The PDK used here is ASAP7 with modified .lib files: the timing, capacitance and power values were changed, while the .lef, .gds and wire RC files are unchanged. All results below are for the modified .lib, and differ from what the original PDK gives.

`src/rtl/id_ex_operand_stage.sv`:
```
// ID/EX operand stage: registers decode operands/controls, forwards rs1/rs2 from
// EX/MEM and MEM/WB, detects load-use hazards and inserts bubbles on flush/stall.
// Optional bubble counter enabled by defining ID_EX_BUBBLE_CNT_EN.
module id_ex_operand_stage #(
    parameter int XLEN    = 32,
    parameter int RADDR_W = 5
) (
    input  logic               clk,
    input  logic               rst,
    input  logic               hold_i,
    input  logic               flush_i,
    input  logic               id_valid,
    input  logic [RADDR_W-1:0] id_rs1,
    input  logic [RADDR_W-1:0] id_rs2,
    input  logic [RADDR_W-1:0] id_rd,
    input  logic [XLEN-1:0]    id_RD1,
    input  logic [XLEN-1:0]    id_RD2,
    input  logic [XLEN-1:0]    id_imm,
    input  logic               id_ALUSrc,
    input  logic               id_RegWrite,
    input  logic               id_MemRead,
    input  logic [RADDR_W-1:0] ex_mem_rd,
    input  logic               ex_mem_RegWrite,
    input  logic [XLEN-1:0]    ex_mem_result,
    input  logic [RADDR_W-1:0] mem_wb_rd,
    input  logic               mem_wb_RegWrite,
    input  logic [XLEN-1:0]    mem_wb_data,
    output logic               ex_valid,
    output logic               ex_ALUSrc,
    output logic               ex_RegWrite,
    output logic               ex_MemRead,
    output logic [RADDR_W-1:0] ex_rd,
    output logic [XLEN-1:0]    ex_A,
    output logic [XLEN-1:0]    ex_RD2,
    output logic [XLEN-1:0]    ex_imm,
    output logic               load_use_stall
`ifdef ID_EX_BUBBLE_CNT_EN
    ,
    output logic [31:0]        bubble_cnt
`endif
);

    logic               valid_q;
    logic               alusrc_q;
    logic               regwrite_q;
    logic               memread_q;
    logic [RADDR_W-1:0] rd_q;
    logic [RADDR_W-1:0] rs1_q;
    logic [RADDR_W-1:0] rs2_q;
    logic [XLEN-1:0]    rd1_q;
    logic [XLEN-1:0]    rd2_q;
    logic [XLEN-1:0]    imm_q;

    logic [XLEN-1:0]    fwd_a;
    logic [XLEN-1:0]    fwd_b;
    logic               bubble;

    // EX/MEM is newer than MEM/WB, so it is checked first; x0 is never a source.
    always_comb begin
        fwd_a = rd1_q;
        if (ex_mem_RegWrite && (ex_mem_rd != '0) && (ex_mem_rd == rs1_q)) begin
            fwd_a = ex_mem_result;
        end else if (mem_wb_RegWrite && (mem_wb_rd != '0) && (mem_wb_rd == rs1_q)) begin
            fwd_a = mem_wb_data;
        end
    end

    always_comb begin
        fwd_b = rd2_q;
        if (ex_mem_RegWrite && (ex_mem_rd != '0) && (ex_mem_rd == rs2_q)) begin
            fwd_b = ex_mem_result;
        end else if (mem_wb_RegWrite && (mem_wb_rd != '0) && (mem_wb_rd == rs2_q)) begin
            fwd_b = mem_wb_data;
        end
    end

    // rs2 match is deliberately conservative: stores read rs2 even with ALUSrc set.
    always_comb begin
        load_use_stall = id_valid && valid_q && memread_q && (rd_q != '0) &&
                         ((rd_q == id_rs1) || (rd_q == id_rs2)) && !flush_i;
    end

    assign bubble = !hold_i && (flush_i || load_use_stall);

    always_ff @(posedge clk) begin
        if (rst) begin
            valid_q    <= 1'b0;
            alusrc_q   <= 1'b0;
            regwrite_q <= 1'b0;
            memread_q  <= 1'b0;
            rd_q       <= '0;
            rs1_q      <= '0;
            rs2_q      <= '0;
            rd1_q      <= '0;
            rd2_q      <= '0;
            imm_q      <= '0;
        end else if (hold_i) begin
            // Refresh operands so a forwarding source retiring during the hold is not lost.
            rd1_q <= fwd_a;
            rd2_q <= fwd_b;
        end else if (flush_i || load_use_stall) begin
            valid_q    <= 1'b0;
            alusrc_q   <= 1'b0;
            regwrite_q <= 1'b0;
            memread_q  <= 1'b0;
            rd_q       <= '0;
            rs1_q      <= '0;
            rs2_q      <= '0;
            rd1_q      <= '0;
            rd2_q      <= '0;
            imm_q      <= '0;
        end else begin
            valid_q    <= id_valid;
            alusrc_q   <= id_valid && id_ALUSrc;
            regwrite_q <= id_valid && id_RegWrite;
            memread_q  <= id_valid && id_MemRead;
            rd_q       <= id_rd;
            rs1_q      <= id_rs1;
            rs2_q      <= id_rs2;
            rd1_q      <= id_RD1;
            rd2_q      <= id_RD2;
            imm_q      <= id_imm;
        end
    end

`ifdef ID_EX_BUBBLE_CNT_EN
    always_ff @(posedge clk) begin
        if (rst) begin
            bubble_cnt <= '0;
        end else if (bubble) begin
            bubble_cnt <= bubble_cnt + 32'd1;
        end
    end
`else
    logic unused_bubble;
    assign unused_bubble = bubble;
`endif

    assign ex_valid    = valid_q;
    assign ex_ALUSrc   = alusrc_q;
    assign ex_RegWrite = regwrite_q;
    assign ex_MemRead  = memread_q;
    assign ex_rd       = rd_q;
    assign ex_A        = fwd_a;
    assign ex_RD2      = fwd_b;
    assign ex_imm      = imm_q;

endmodule

```
`config.mk`:
```
export PLATFORM = asap7
export DESIGN_NAME = id_ex_operand_stage
export DESIGN_NICKNAME = d
export VERILOG_FILES = /design/src/rtl/id_ex_operand_stage.sv
export SDC_FILE = /design/constraint.sdc
export NUM_CORES = 1
export LEC_CHECK = 0
export BUFFER_PORTS_ARGS = -buffer_cell BUFx2_ASAP7_75t_R
export CAP_MARGIN = 10
export CORE_ASPECT_RATIO = 1.4
export CORE_UTILIZATION = 45
export CORNER = TC
export DETAILED_ROUTE_END_ITERATION = 10
export MAX_ROUTING_LAYER = M5
export PLACE_DENSITY = 0.79
export SYNTH_ARGS = -nofsm -noshare
export SYNTH_HDL_FRONTEND = slang
export SYNTH_SLANG_ARGS = --single-unit
export TC_NLDM_LIB_FILES = /design/modified/asap7sc7p5t_AO_RVT_TT_nldm_211120.lib /design/modified/asap7sc7p5t_INVBUF_RVT_TT_nldm_220122.lib /design/modified/asap7sc7p5t_OA_RVT_TT_nldm_211120.lib /design/modified/asap7sc7p5t_SIMPLE_RVT_TT_nldm_211120.lib /design/modified/asap7sc7p5t_SEQ_RVT_TT_nldm_220123.lib
```
`constraint.sdc`:
```
# times in ps, capacitances in fF
create_clock -name clk -period 470 [get_ports clk]
set_clock_uncertainty 15 [all_clocks]
set_input_delay 94 -clock clk [delete_from_list [all_inputs] [get_ports clk]]
set_output_delay 94 -clock clk [all_outputs]
set_load 10 [all_outputs]
```
`asap7_excerpts/config.mk`:
```
# Some lines of asap7/config.mk
# A value set with ?= is a default, which the design's own settings replace.
export DONT_USE_CELLS          = *x1p*_ASAP7* *xp*_ASAP7*
export DONT_USE_CELLS          += SDF* ICG*
export IO_PLACER_H             ?= M4
export IO_PLACER_V             ?= M5
export PLACE_DENSITY ?= 0.60
export MIN_ROUTING_LAYER       ?= M2
export MIN_CLK_ROUTING_LAYER   ?= M4
export MAX_ROUTING_LAYER       ?= M7
```
`asap7_excerpts/tech.lef`:
```
# Some lines of asap7/lef/asap7_tech_1x_201209.lef
LAYER M1
  TYPE ROUTING ;
  DIRECTION VERTICAL ;
  PITCH 0.036 ;
  WIDTH 0.018 ;
END M1
LAYER M2
  TYPE ROUTING ;
  DIRECTION HORIZONTAL ;
  WIDTH 0.018 ;
  PITCH 0.045 0.036 ;
END M2
LAYER M3
  TYPE ROUTING ;
  DIRECTION VERTICAL ;
  PITCH 0.036 ;
  WIDTH 0.018 ;
END M3
LAYER M4
  TYPE ROUTING ;
  DIRECTION HORIZONTAL ;
  PITCH 0.048 ;
  WIDTH 0.024 ;
END M4
LAYER M5
  TYPE ROUTING ;
  DIRECTION VERTICAL ;
  PITCH 0.048 ;
  WIDTH 0.024 ;
END M5
LAYER M6
  TYPE ROUTING ;
  DIRECTION HORIZONTAL ;
  PITCH 0.064 ;
  WIDTH 0.032 ;
END M6
LAYER M7
  TYPE ROUTING ;
  DIRECTION VERTICAL ;
  PITCH 0.064 ;
  WIDTH 0.032 ;
  TYPE ROUTING ;
  DIRECTION VERTICAL ;
END M7
# Some lines of asap7/lef/asap7sc7p5t_28_R_1x_220121a.lef
SITE asap7sc7p5t
  CLASS CORE ;
  SIZE 0.054 BY 0.270 ;
END asap7sc7p5t
```
`asap7_excerpts/setRC.tcl`:
```
# Some lines of asap7/setRC.tcl
# Resistance in kohm and capacitance in fF, per um of wire. Final timing uses extracted values instead.
set_layer_rc -layer M2 -resistance 4.62311E-02 -capacitance 1.84542E-01
set_layer_rc -layer M3 -resistance 3.63251E-02 -capacitance 1.53955E-01
set_layer_rc -layer M4 -resistance 2.03083E-02 -capacitance 1.89434E-01
set_layer_rc -layer M5 -resistance 1.93005E-02 -capacitance 1.71593E-01
set_layer_rc -layer M6 -resistance 1.18619E-02 -capacitance 1.76146E-01
set_layer_rc -layer M7 -resistance 1.25311E-02 -capacitance 1.47030E-01
set_wire_rc -signal -resistance 3.23151E-02 -capacitance 1.73323E-01
set_wire_rc -clock -resistance 5.13971E-02 -capacitance 1.44549E-01
```
`asap7_excerpts/modified/cells.lib`:
```
/* Modified .lib (not the original ASAP7 values) */
/* Excerpt of the modified library that the flow read. It holds, for a selection of cell families,
   the type with the most instances after synthesis. It also covers part of the worst setup path
   after layout. Some of that path's arcs have their delay table, with only the index points near
   the path's slews and loads. Where several tables fit an arc's edges, the slowest sets its delay;
   tables that set no delay on this path are left out. Further tables are examples, with their first
   few index points only. All files have the units and conditions of the first. Everything else is
   left out. */
/* /design/modified/asap7sc7p5t_AO_RVT_TT_nldm_211120.lib (modified) */
library (asap7sc7p5t_AO_RVT_TT_nldm_211120) {
  delay_model : table_lookup;
  capacitive_load_unit (1,ff);
  leakage_power_unit : "1pW";
  time_unit : "1ps";
  voltage_unit : "1V";
  input_threshold_pct_fall : 50;
  input_threshold_pct_rise : 50;
  nom_voltage : 0.7;
  output_threshold_pct_fall : 50;
  output_threshold_pct_rise : 50;
  slew_lower_threshold_pct_fall : 10;
  slew_lower_threshold_pct_rise : 10;
  slew_upper_threshold_pct_fall : 90;
  slew_upper_threshold_pct_rise : 90;
  lu_table_template (delay_template_7x7_x1) {
    variable_1 : input_net_transition;
    variable_2 : total_output_net_capacitance;
  }
  power_lut_template (power_template_7x7_x1) {
    variable_1 : input_transition_time;
    variable_2 : total_output_net_capacitance;
  }
  cell (AO221x1_ASAP7_75t_R) {
    area : 0.1458;
    pin (Y) {
      direction : output;
      function : "(A1 * A2) + (B1 * B2) + (C)";
      timing () {
        related_pin : "C";
        timing_sense : positive_unate;
        timing_type : combinational;
        when : "(A1 * !A2 * !B1 * !B2)";
        cell_rise (delay_template_7x7_x1) {
          index_1 ("10, 20, 40");
          index_2 ("1.44, 2.88, 5.76");
          values ( \
            "38.5048, 48.5851, 68.0705", \
            "44.1575, 54.2323, 73.6985", \
            "53.7432, 63.9102, 83.3973" \
          );
        }
      }
    }
    pin (A1) {
      direction : input;
      capacitance : 0.537977;
      rise_capacitance : 0.53001;
      fall_capacitance : 0.537977;
    }
    pin (A2) {
      direction : input;
      capacitance : 0.498871;
      rise_capacitance : 0.496347;
      fall_capacitance : 0.498871;
    }
    pin (B1) {
      direction : input;
      capacitance : 0.590333;
      rise_capacitance : 0.590115;
      fall_capacitance : 0.590333;
    }
    pin (B2) {
      direction : input;
      capacitance : 0.552848;
      rise_capacitance : 0.552848;
      fall_capacitance : 0.546522;
    }
    pin (C) {
      direction : input;
      capacitance : 0.54909;
      rise_capacitance : 0.541787;
      fall_capacitance : 0.54909;
    }
  }
  cell (AO32x1_ASAP7_75t_R) {
    area : 0.11664;
    leakage_power () {
      value : 48.7687;
    }
    pin (Y) {
      direction : output;
      function : "(A1 * A2 * A3) + (B1 * B2)";
      internal_power () {
        related_pin : "B2";
        when : "(!A1 * !A2 * !A3 * B1)";
        rise_power (power_template_7x7_x1) {
          index_1 ("5, 10, 20");
          index_2 ("0.72, 1.44");
          values ( \
            "0.115061, 0.119234", \
            "0.112234, 0.116359", \
            "0.107896, 0.110977" \
          );
        }
      }
    }
    pin (A1) {
      direction : input;
      capacitance : 0.572735;
      rise_capacitance : 0.568303;
      fall_capacitance : 0.572735;
    }
    pin (A2) {
      direction : input;
      capacitance : 0.475234;
      rise_capacitance : 0.475234;
      fall_capacitance : 0.471027;
    }
    pin (A3) {
      direction : input;
      capacitance : 0.530473;
      rise_capacitance : 0.530473;
      fall_capacitance : 0.525598;
    }
    pin (B1) {
      direction : input;
      capacitance : 0.505078;
      rise_capacitance : 0.505078;
      fall_capacitance : 0.505062;
    }
    pin (B2) {
      direction : input;
      capacitance : 0.457292;
      rise_capacitance : 0.457292;
      fall_capacitance : 0.45084;
    }
  }
}
/* /design/modified/asap7sc7p5t_INVBUF_RVT_TT_nldm_220122.lib (modified) */
library (asap7sc7p5t_INVBUF_RVT_TT_nldm_211120) {
  lu_table_template (delay_template_7x7_x1) {
    variable_1 : input_net_transition;
    variable_2 : total_output_net_capacitance;
  }
  cell (BUFx2_ASAP7_75t_R) {
    area : 0.0729;
    leakage_power () {
      value : 62.756;
    }
    pin (Y) {
      direction : output;
      function : "A";
    }
    pin (A) {
      direction : input;
      capacitance : 0.528936;
      rise_capacitance : 0.528936;
      fall_capacitance : 0.528888;
    }
  }
  cell (BUFx3_ASAP7_75t_R) {
    area : 0.08748;
    pin (Y) {
      direction : output;
      function : "A";
      timing () {
        related_pin : "A";
        timing_sense : positive_unate;
        timing_type : combinational;
        cell_rise (delay_template_7x7_x1) {
          index_1 ("40, 80");
          index_2 ("1.44, 2.88");
          values ( \
            "35.8779, 39.2966", \
            "45.7566, 49.3613" \
          );
        }
      }
    }
    pin (A) {
      direction : input;
      capacitance : 0.623294;
      rise_capacitance : 0.623294;
      fall_capacitance : 0.62327;
    }
  }
  cell (INVx1_ASAP7_75t_R) {
    area : 0.04374;
    leakage_power () {
      value : 18.9288;
    }
    pin (Y) {
      direction : output;
      function : "!A";
      timing () {
        related_pin : "A";
        timing_sense : negative_unate;
        timing_type : combinational;
        cell_rise (delay_template_7x7_x1) {
          index_1 ("5, 10, 20");
          index_2 ("0.72, 1.44");
          values ( \
            "7.32158, 10.4317", \
            "9.22132, 12.3129", \
            "12.2888, 16.1847" \
          );
        }
      }
    }
    pin (A) {
      direction : input;
      capacitance : 0.743914;
      rise_capacitance : 0.743914;
      fall_capacitance : 0.743576;
    }
  }
}
/* /design/modified/asap7sc7p5t_OA_RVT_TT_nldm_211120.lib (modified) */
library (asap7sc7p5t_OA_RVT_TT_nldm_211120) {
  lu_table_template (delay_template_7x7_x1) {
    variable_1 : input_net_transition;
    variable_2 : total_output_net_capacitance;
  }
  cell (OA21x2_ASAP7_75t_R) {
    area : 0.10206;
    leakage_power () {
      value : 99.5803;
    }
    pin (Y) {
      direction : output;
      function : "(A1 * B) + (A2 * B)";
      timing () {
        related_pin : "A1";
        timing_sense : positive_unate;
        timing_type : combinational;
        cell_rise (delay_template_7x7_x1) {
          index_1 ("5, 10, 20");
          index_2 ("1.44, 2.88, 5.76");
          values ( \
            "34.4972, 40.5288, 50.9976", \
            "36.9846, 43.0121, 53.4679", \
            "42.3986, 48.3346, 58.8088" \
          );
        }
      }
    }
    pin (A1) {
      direction : input;
      capacitance : 0.576871;
      rise_capacitance : 0.569031;
      fall_capacitance : 0.576871;
    }
    pin (A2) {
      direction : input;
      capacitance : 0.608287;
      rise_capacitance : 0.607281;
      fall_capacitance : 0.608287;
    }
    pin (B) {
      direction : input;
      capacitance : 0.59556;
      rise_capacitance : 0.59556;
      fall_capacitance : 0.587715;
    }
  }
}
/* /design/modified/asap7sc7p5t_SIMPLE_RVT_TT_nldm_211120.lib (modified) */
library (asap7sc7p5t_SIMPLE_RVT_TT_nldm_211120) {
  lu_table_template (delay_template_7x7_x1) {
    variable_1 : input_net_transition;
    variable_2 : total_output_net_capacitance;
  }
  power_lut_template (power_template_7x7_x1) {
    variable_1 : input_transition_time;
    variable_2 : total_output_net_capacitance;
  }
  cell (AND2x2_ASAP7_75t_R) {
    area : 0.08748;
    leakage_power () {
      value : 52.4251;
    }
    pin (Y) {
      direction : output;
      function : "(A * B)";
      internal_power () {
        related_pin : "B";
        rise_power (power_template_7x7_x1) {
          index_1 ("5, 10, 20");
          index_2 ("1.44, 2.88");
          values ( \
            "0.260895, 0.272706", \
            "0.255855, 0.267537", \
            "0.246778, 0.253558" \
          );
        }
      }
    }
    pin (A) {
      direction : input;
      capacitance : 0.623491;
      rise_capacitance : 0.623491;
      fall_capacitance : 0.606433;
    }
    pin (B) {
      direction : input;
      capacitance : 0.678955;
      rise_capacitance : 0.678572;
      fall_capacitance : 0.678955;
    }
  }
  cell (AND2x4_ASAP7_75t_R) {
    area : 0.1458;
    pin (Y) {
      direction : output;
      function : "(A * B)";
      timing () {
        related_pin : "A";
        timing_sense : positive_unate;
        timing_type : combinational;
        cell_rise (delay_template_7x7_x1) {
          index_1 ("40, 80");
          index_2 ("2.88, 5.76, 11.52");
          values ( \
            "34.6804, 39.5628, 47.9394", \
            "41.7978, 46.7494, 55.2734" \
          );
        }
      }
    }
    pin (A) {
      direction : input;
      capacitance : 1.31944;
      rise_capacitance : 1.31944;
      fall_capacitance : 1.29018;
    }
    pin (B) {
      direction : input;
      capacitance : 1.27248;
      rise_capacitance : 1.27123;
      fall_capacitance : 1.27248;
    }
  }
  cell (NAND3x1_ASAP7_75t_R) {
    area : 0.16038;
    leakage_power () {
      value : 51.4738;
    }
    pin (Y) {
      direction : output;
      function : "(!A) + (!B) + (!C)";
      timing () {
        related_pin : "A";
        timing_sense : negative_unate;
        timing_type : combinational;
        cell_rise (delay_template_7x7_x1) {
          index_1 ("5, 10");
          index_2 ("0.72, 1.44");
          values ( \
            "13.0243, 17.3021", \
            "15.2201, 19.5223" \
          );
        }
      }
    }
    pin (A) {
      direction : input;
      capacitance : 1.7334;
      rise_capacitance : 1.73194;
      fall_capacitance : 1.7334;
    }
    pin (B) {
      direction : input;
      capacitance : 1.68884;
      rise_capacitance : 1.68884;
      fall_capacitance : 1.61761;
    }
    pin (C) {
      direction : input;
      capacitance : 1.61872;
      rise_capacitance : 1.61872;
      fall_capacitance : 1.54076;
    }
  }
  cell (NOR2x1_ASAP7_75t_R) {
    area : 0.08748;
    leakage_power () {
      value : 29.5426;
    }
    pin (Y) {
      direction : output;
      function : "(!A * !B)";
    }
    pin (A) {
      direction : input;
      capacitance : 1.08147;
      rise_capacitance : 1.04084;
      fall_capacitance : 1.08147;
    }
    pin (B) {
      direction : input;
      capacitance : 1.09855;
      rise_capacitance : 1.09855;
      fall_capacitance : 1.09589;
    }
  }
  cell (NOR2x2_ASAP7_75t_R) {
    area : 0.1458;
    pin (Y) {
      direction : output;
      function : "(!A * !B)";
      timing () {
        related_pin : "B";
        timing_sense : negative_unate;
        timing_type : combinational;
        cell_rise (delay_template_7x7_x1) {
          index_1 ("20, 40, 80");
          index_2 ("5.76, 11.52");
          values ( \
            "28.1061, 42.773", \
            "36.0542, 51.1324", \
            "47.3028, 67.1337" \
          );
        }
      }
    }
    pin (A) {
      direction : input;
      capacitance : 2.08525;
      rise_capacitance : 2.01165;
      fall_capacitance : 2.08525;
    }
    pin (B) {
      direction : input;
      capacitance : 2.2149;
      rise_capacitance : 2.2149;
      fall_capacitance : 2.207;
    }
  }
  cell (OR3x1_ASAP7_75t_R) {
    area : 0.08748;
    leakage_power () {
      value : 43.4661;
    }
    pin (Y) {
      direction : output;
      function : "(A) + (B) + (C)";
    }
    pin (A) {
      direction : input;
      capacitance : 0.763047;
      rise_capacitance : 0.763047;
      fall_capacitance : 0.760341;
    }
    pin (B) {
      direction : input;
      capacitance : 0.71345;
      rise_capacitance : 0.698848;
      fall_capacitance : 0.71345;
    }
    pin (C) {
      direction : input;
      capacitance : 0.713819;
      rise_capacitance : 0.697855;
      fall_capacitance : 0.713819;
    }
  }
  cell (OR5x1_ASAP7_75t_R) {
    area : 0.11664;
    pin (Y) {
      direction : output;
      function : "(A) + (B) + (C) + (D) + (E)";
      timing () {
        related_pin : "A";
        timing_sense : positive_unate;
        timing_type : combinational;
        cell_fall (delay_template_7x7_x1) {
          index_1 ("10, 20");
          index_2 ("2.88, 5.76");
          values ( \
            "52.3657, 64.9496", \
            "54.5574, 67.1394" \
          );
        }
      }
    }
    pin (A) {
      direction : input;
      capacitance : 0.666493;
      rise_capacitance : 0.666493;
      fall_capacitance : 0.664733;
    }
    pin (B) {
      direction : input;
      capacitance : 0.60587;
      rise_capacitance : 0.591021;
      fall_capacitance : 0.60587;
    }
    pin (C) {
      direction : input;
      capacitance : 0.603728;
      rise_capacitance : 0.588453;
      fall_capacitance : 0.603728;
    }
    pin (D) {
      direction : input;
      capacitance : 0.60454;
      rise_capacitance : 0.589583;
      fall_capacitance : 0.60454;
    }
    pin (E) {
      direction : input;
      capacitance : 0.652668;
      rise_capacitance : 0.636627;
      fall_capacitance : 0.652668;
    }
  }
  cell (XNOR2x2_ASAP7_75t_R) {
    area : 0.16038;
    leakage_power () {
      value : 144.288;
    }
    pin (Y) {
      direction : output;
      function : "(A * B) + (!A * !B)";
      timing () {
        related_pin : "A";
        timing_sense : negative_unate;
        timing_type : combinational;
        when : "!B";
        cell_fall (delay_template_7x7_x1) {
          index_1 ("10, 20");
          index_2 ("1.44, 2.88");
          values ( \
            "36.1418, 39.8454", \
            "39.31, 42.998" \
          );
        }
      }
    }
    pin (A) {
      direction : input;
      capacitance : 1.11855;
      rise_capacitance : 1.11365;
      fall_capacitance : 1.11855;
    }
    pin (B) {
      direction : input;
      capacitance : 1.0814;
      rise_capacitance : 1.0814;
      fall_capacitance : 0.961135;
    }
  }
}
/* /design/modified/asap7sc7p5t_SEQ_RVT_TT_nldm_220123.lib (modified) */
library (asap7sc7p5t_SEQ_RVT_TT_nldm_220123) {
  lu_table_template (delay_template_7x7) {
    variable_1 : input_net_transition;
    variable_2 : total_output_net_capacitance;
  }
  power_lut_template (passive_power_template_7x1) {
    variable_1 : input_transition_time;
  }
  cell (DFFHQNx1_ASAP7_75t_R) {
    area : 0.2916;
    leakage_power () {
      value : 151.626;
    }
    pin (QN) {
      direction : output;
      function : "IQN";
      timing () {
        related_pin : "CLK";
        timing_sense : non_unate;
        timing_type : rising_edge;
        cell_rise (delay_template_7x7) {
          index_1 ("20, 40");
          index_2 ("2.88, 5.76, 11.52");
          values ( \
            "86.68, 104.511, 136.182", \
            "93.9277, 111.753, 143.442" \
          );
        }
      }
    }
    pin (CLK) {
      direction : input;
      capacitance : 0.469989;
      rise_capacitance : 0.469722;
      fall_capacitance : 0.469989;
      internal_power () {
        when : "(!D * !QN)";
        fall_power (passive_power_template_7x1) {
          index_1 ("5, 10, 20");
          values ( \
            "0.648436, 0.644558, 0.637892" \
          );
        }
      }
    }
    pin (D) {
      direction : input;
      capacitance : 0.553234;
      rise_capacitance : 0.553234;
      fall_capacitance : 0.550149;
    }
    ff (IQN,IQNN) {
      clocked_on : "CLK";
      next_state : "!D";
    }
  }
}
```
Results with the modified .lib:
# Use of the excerpt's cells after synthesis
# synth_cells_by_type
cell_type	count	area_um2
INVx1	117	5.118
DFFHQNx1	115	33.534
AO32x1	115	13.414
AND2x2	67	5.861
AO221x1	64	9.331
OR3x1	64	5.599
BUFx2	57	4.155
XNOR2x2	20	3.208
BUFx3	9	0.787
OR5x1	5	0.583
NOR2x1	4	0.350
NAND3x1	2	0.321
OA21x2	1	0.102
other types (9)	89	8.981
all cells	729	91.344

# Worst setup path after layout, arc by arc
# Extracted parasitics: loads include the wires, and delays are computed at the effective capacitance, not at the whole load.
# layout_path_start
path_type	flip-flop to output port
launch_clk_at_ps	124.0
# layout_arcs
cell_type	pins	edge_in_out	input_wire_delay_ps	input_slew_ps	load_fF	cell_delay_ps	t_out_ps
DFFHQNx1	CLK -> QN	rise -> rise	0.0	23.4	3.88	93.9	217.9
BUFx3	A -> Y	rise -> rise	0.5	62.5	1.44	41.4	259.8
XNOR2x2	A -> Y	rise -> fall	0.2	14.9	1.06	36.7	296.7
OR5x1	A -> Y	fall -> fall	0.2	10.7	3.22	53.8	350.7
NOR2x2	B -> Y	fall -> rise	0.4	36.9	10.16	45.7	396.7
BUFx6f	A -> Y	rise -> rise	1.7	70.9	6.75	46.2	444.6
AO221x1	C -> Y	rise -> rise	1.5	23.3	2.40	52.3	498.4
AND2x4	A -> Y	rise -> rise	0.3	50.3	2.49	35.8	534.5
BUFx12f	A -> Y	rise -> rise	0.2	15.3	10.76	28.4	563.0
# layout_path_end
arrival_ps	565.1
required_ps	361.0
path_slack_ps	-204.1

Results with the modified .lib:
==> metrics.yaml <==
nFillCells: 736
synth_cells: 729
place.gp.congestion: 0.6335
synth-adder-area-share_pct: 0
antenna_left: 0
async_reset_ff_share_pct: 0
tns_ps: -15386
power.share.combinational_pct: 30.3
die_area_sq_um: 264.8
io_pins: 301
grt_pass1_vias: 9283
die_h_um: 18.86
p_sw_uw: 301.1
ys_types: 22
dp_cells: 1137
crit_path_max_fanout: 6
crit_slowest_cell: "DFFHQNx1"
m4_length_um: 519
stdcell_count: 1318
rsz0062_at_grt: "yes"
path_delay_family: "simple AND/OR/NAND/NOR gates"
synth_top_area_share_pct: 36.71
postSynthAreaPerCell_sq_um: 0.1253
drt-total-wl_um: 3640
violations: "negative setup slack"
hold_path_class: "in -> reg"
synthTopCellsByArea: "DFFHQNx1 37%, AO32x1 15%, AO221x1 10%, AND2x2 6.4%, AND3x1 6.2%"
run_status: "finished with violations"
firstDrtPassIters: 5
clockBufferDepth: 2
p_int_uw: 993.9
critPathBufInv: 3
crit_path_max_incr_delay_ps: 94
ir_drop_mv: 4.510
worstPathCellList: "BUFx3 > XNOR2x2 > OR5x1 > NOR2x2 > BUFx6f > AO221x1 > AND2x4 > BUFx12f"
fin_crit_ps: 674.1
maxCapViolCount: 0
vias_per_cell: 7.690
end_kind: "output port"
worstMarginPinSlew_ps: 158.3
synth-seq-area-share_pct: 36.71
vias: 10140
slew_violations: 0
grt_pass1_wl_um: 4960
wl_m3_um: 1851
io_buffers: 300
synth_xor_area_share_pct: 5.267
cts.reportedPaths.clkPinSlew_ps: 23
core_area_sq_um: 200.7
fin_ws_ps: -204.1
grt_usage_pct: 19.28
wl_per_cell_um: 2.762
power_density_nw_per_um2: 8501
numCtsBuffers: 17
hold_viol_final: 0
routedLengthm2_um: 1028
synth.ff_latch_count: 115
rows: 62
synthSimpleGateAreaFrac_pct: 20.81
cts_tree: "done"
grt_overflow: 0
area_growth_pct: 66.77
drtIter0Drc: 295
seqPwrFrac_pct: 27.0
ys_top_cells_by_count: "117 x INVx1, 115 x AO32x1, 115 x DFFHQNx1"
synth_compound_area_share_pct: 25.11
drc: 0
swShare_pct: 23.25
fmax_mhz: 1484
worstSetupPathType: "reg -> out"
clk_latency_ps: 125
synth_top_cell_by_area: "DFFHQNx1"
cp-start-kind: "register"
p_clk_share_pct: 42.7
root_buffer: "BUFx4"
clock-sinks: 115
yosysMostFrequentCell: "INVx1"
dp_hpwl_um: 2125
drive_above_1_share_pct: 53.60
netlist_area_sq_um: 91.34
synth_nets: 924
fin_nets: 1377
initial_core_util_pct: 45.52
grt_max_degree: 65
synth_comb_area_leader: "compound AO/OA/AOI/OAI gates"
fp.dieW_um: 14.04
synth_warnings: 1
diodes: 0
cts.htree.levels: 4
slew_headroom_pct: 50.53
worstPathRequired_ps: 361
period_share_pct: 143.4
p_leak_uw: 0.08417
report.final.setup_viol: 153
ys.flop_type: "DFFHQNx1"
arrival_ps: 565
## power by group through the flow
stage / Sequential (uW) / Combinational (uW) / Clock [uW]
3_3_place_gp: 363 / 271 / 0
2_1_floorplan: 362 / 177 / 0
5_1_grt: 350 / 397 / 563
6_report: 350 / 392 / 553
3_5_place_dp: 363 / 271 / 0
4_1_cts: 349 / 372 / 551
## worst paths after layout
kind | slack [ps] | end | startpoint | depth (start not counted)
max | -204 | ex_A[23] | rs1_q[1]$_SDFFE_PP0N_ | 8
min | 7 | ex_valid$_SDFFE_PP0N_ | id_valid | 2
max reg2reg | -59 | ex_imm[22]$_SDFFE_PP0N_ | ex_rd[2]$_SDFFE_PP0N_ | 9
min reg2reg | 82 | ex_RegWrite$_SDFFE_PP0N_ | ex_RegWrite$_SDFFE_PP0N_ | 2
## worst register-to-register path: cells and delay by family (launching register included)
kind	cells	stage delay, ps
compound gates	2	114
buf+inv	4	129
flops	1	96
simple gates	3	163
## final cells by class
class / instances / area (sq um) / area share, %
tap: 124 / 3.616 / 2.374
clock buffer: 20 / 4.680 / 3.072
sequential: 115 / 33.53 / 22.01
multi-input combinational: 425 / 50.80 / 33.35
timing repair buffer: 506 / 53.64 / 35.21
clock inverter: 11 / 0.9477 / 0.6221
inverter: 117 / 5.118 / 3.359
## layer usage
metal  track usage [%]  vias to the layer above  share of wire [%]
M3               32.28                     1135                 51
M2               27.87                     5145                 28
M7                   -                        -                  0
M5               5.846                        0                6.6
M1                   -                     3609                  -
M4               5.783                      246                 14
M6                   -                        0                  0
## metrics by stage
stage,hold WS (ps),util [%],cell area [sq um],total power [uW],worst slack [ps]
4_1_cts,0.1272,73.58,147.7,1273,-199.1
3_5_place_dp,80.37,60.24,120.9,634.3,-117.0
5_1_grt,1.270,75.91,152.3,1310,-215.5
3_3_place_gp,79.46,60.24,120.9,633.2,-116.1
2_1_floorplan,95.33,-,94.96,539.6,-25.90
6_report,6.933,75.91,152.3,1295,-204.1
## timing repair
item                       CTS  global route
setup buffers                3            17
setup endpoints to repair  155           155
hold buffers               113             1
resized for setup          265            32
hold endpoints to repair   113             1
cloned                       6            12
pin swaps                   22            17
## registers in the layout, indices dropped and copies added, names as in the netlist
register     flops
ex_imm          32
rd1_q           32
rd2_q           32
ex_rd            5
rs1_q            5
rs2_q            5
ex_ALUSrc        1
ex_MemRead       1
ex_RegWrite      1
ex_valid         1
## cell families (layout without fill, tap and decap cells)
logic type | count (synthesis) | in the layout
compound gates | 181 | 181
xor+xnor | 30 | 30
buf+inv | 190 | 654
flops | 115 | 115
simple gates | 213 | 214
## layout by cell type, fill, tap and decap left out, types with 5 or more instances in the layout
cell / count
AND2x4: 61
AND3x1: 65
DFFHQNx1: 115
OR5x1: 5
AO221x1: 64
BUFx10: 16
OR3x1: 64
AO32x1: 115
AND2x2: 6
BUFx6f: 38
XOR2x2: 10
INVx1: 117
BUFx12f: 65
BUFx3: 49
XNOR2x2: 20
BUFx2: 349
No activity file was read; power rests on OpenSTA's default activity.
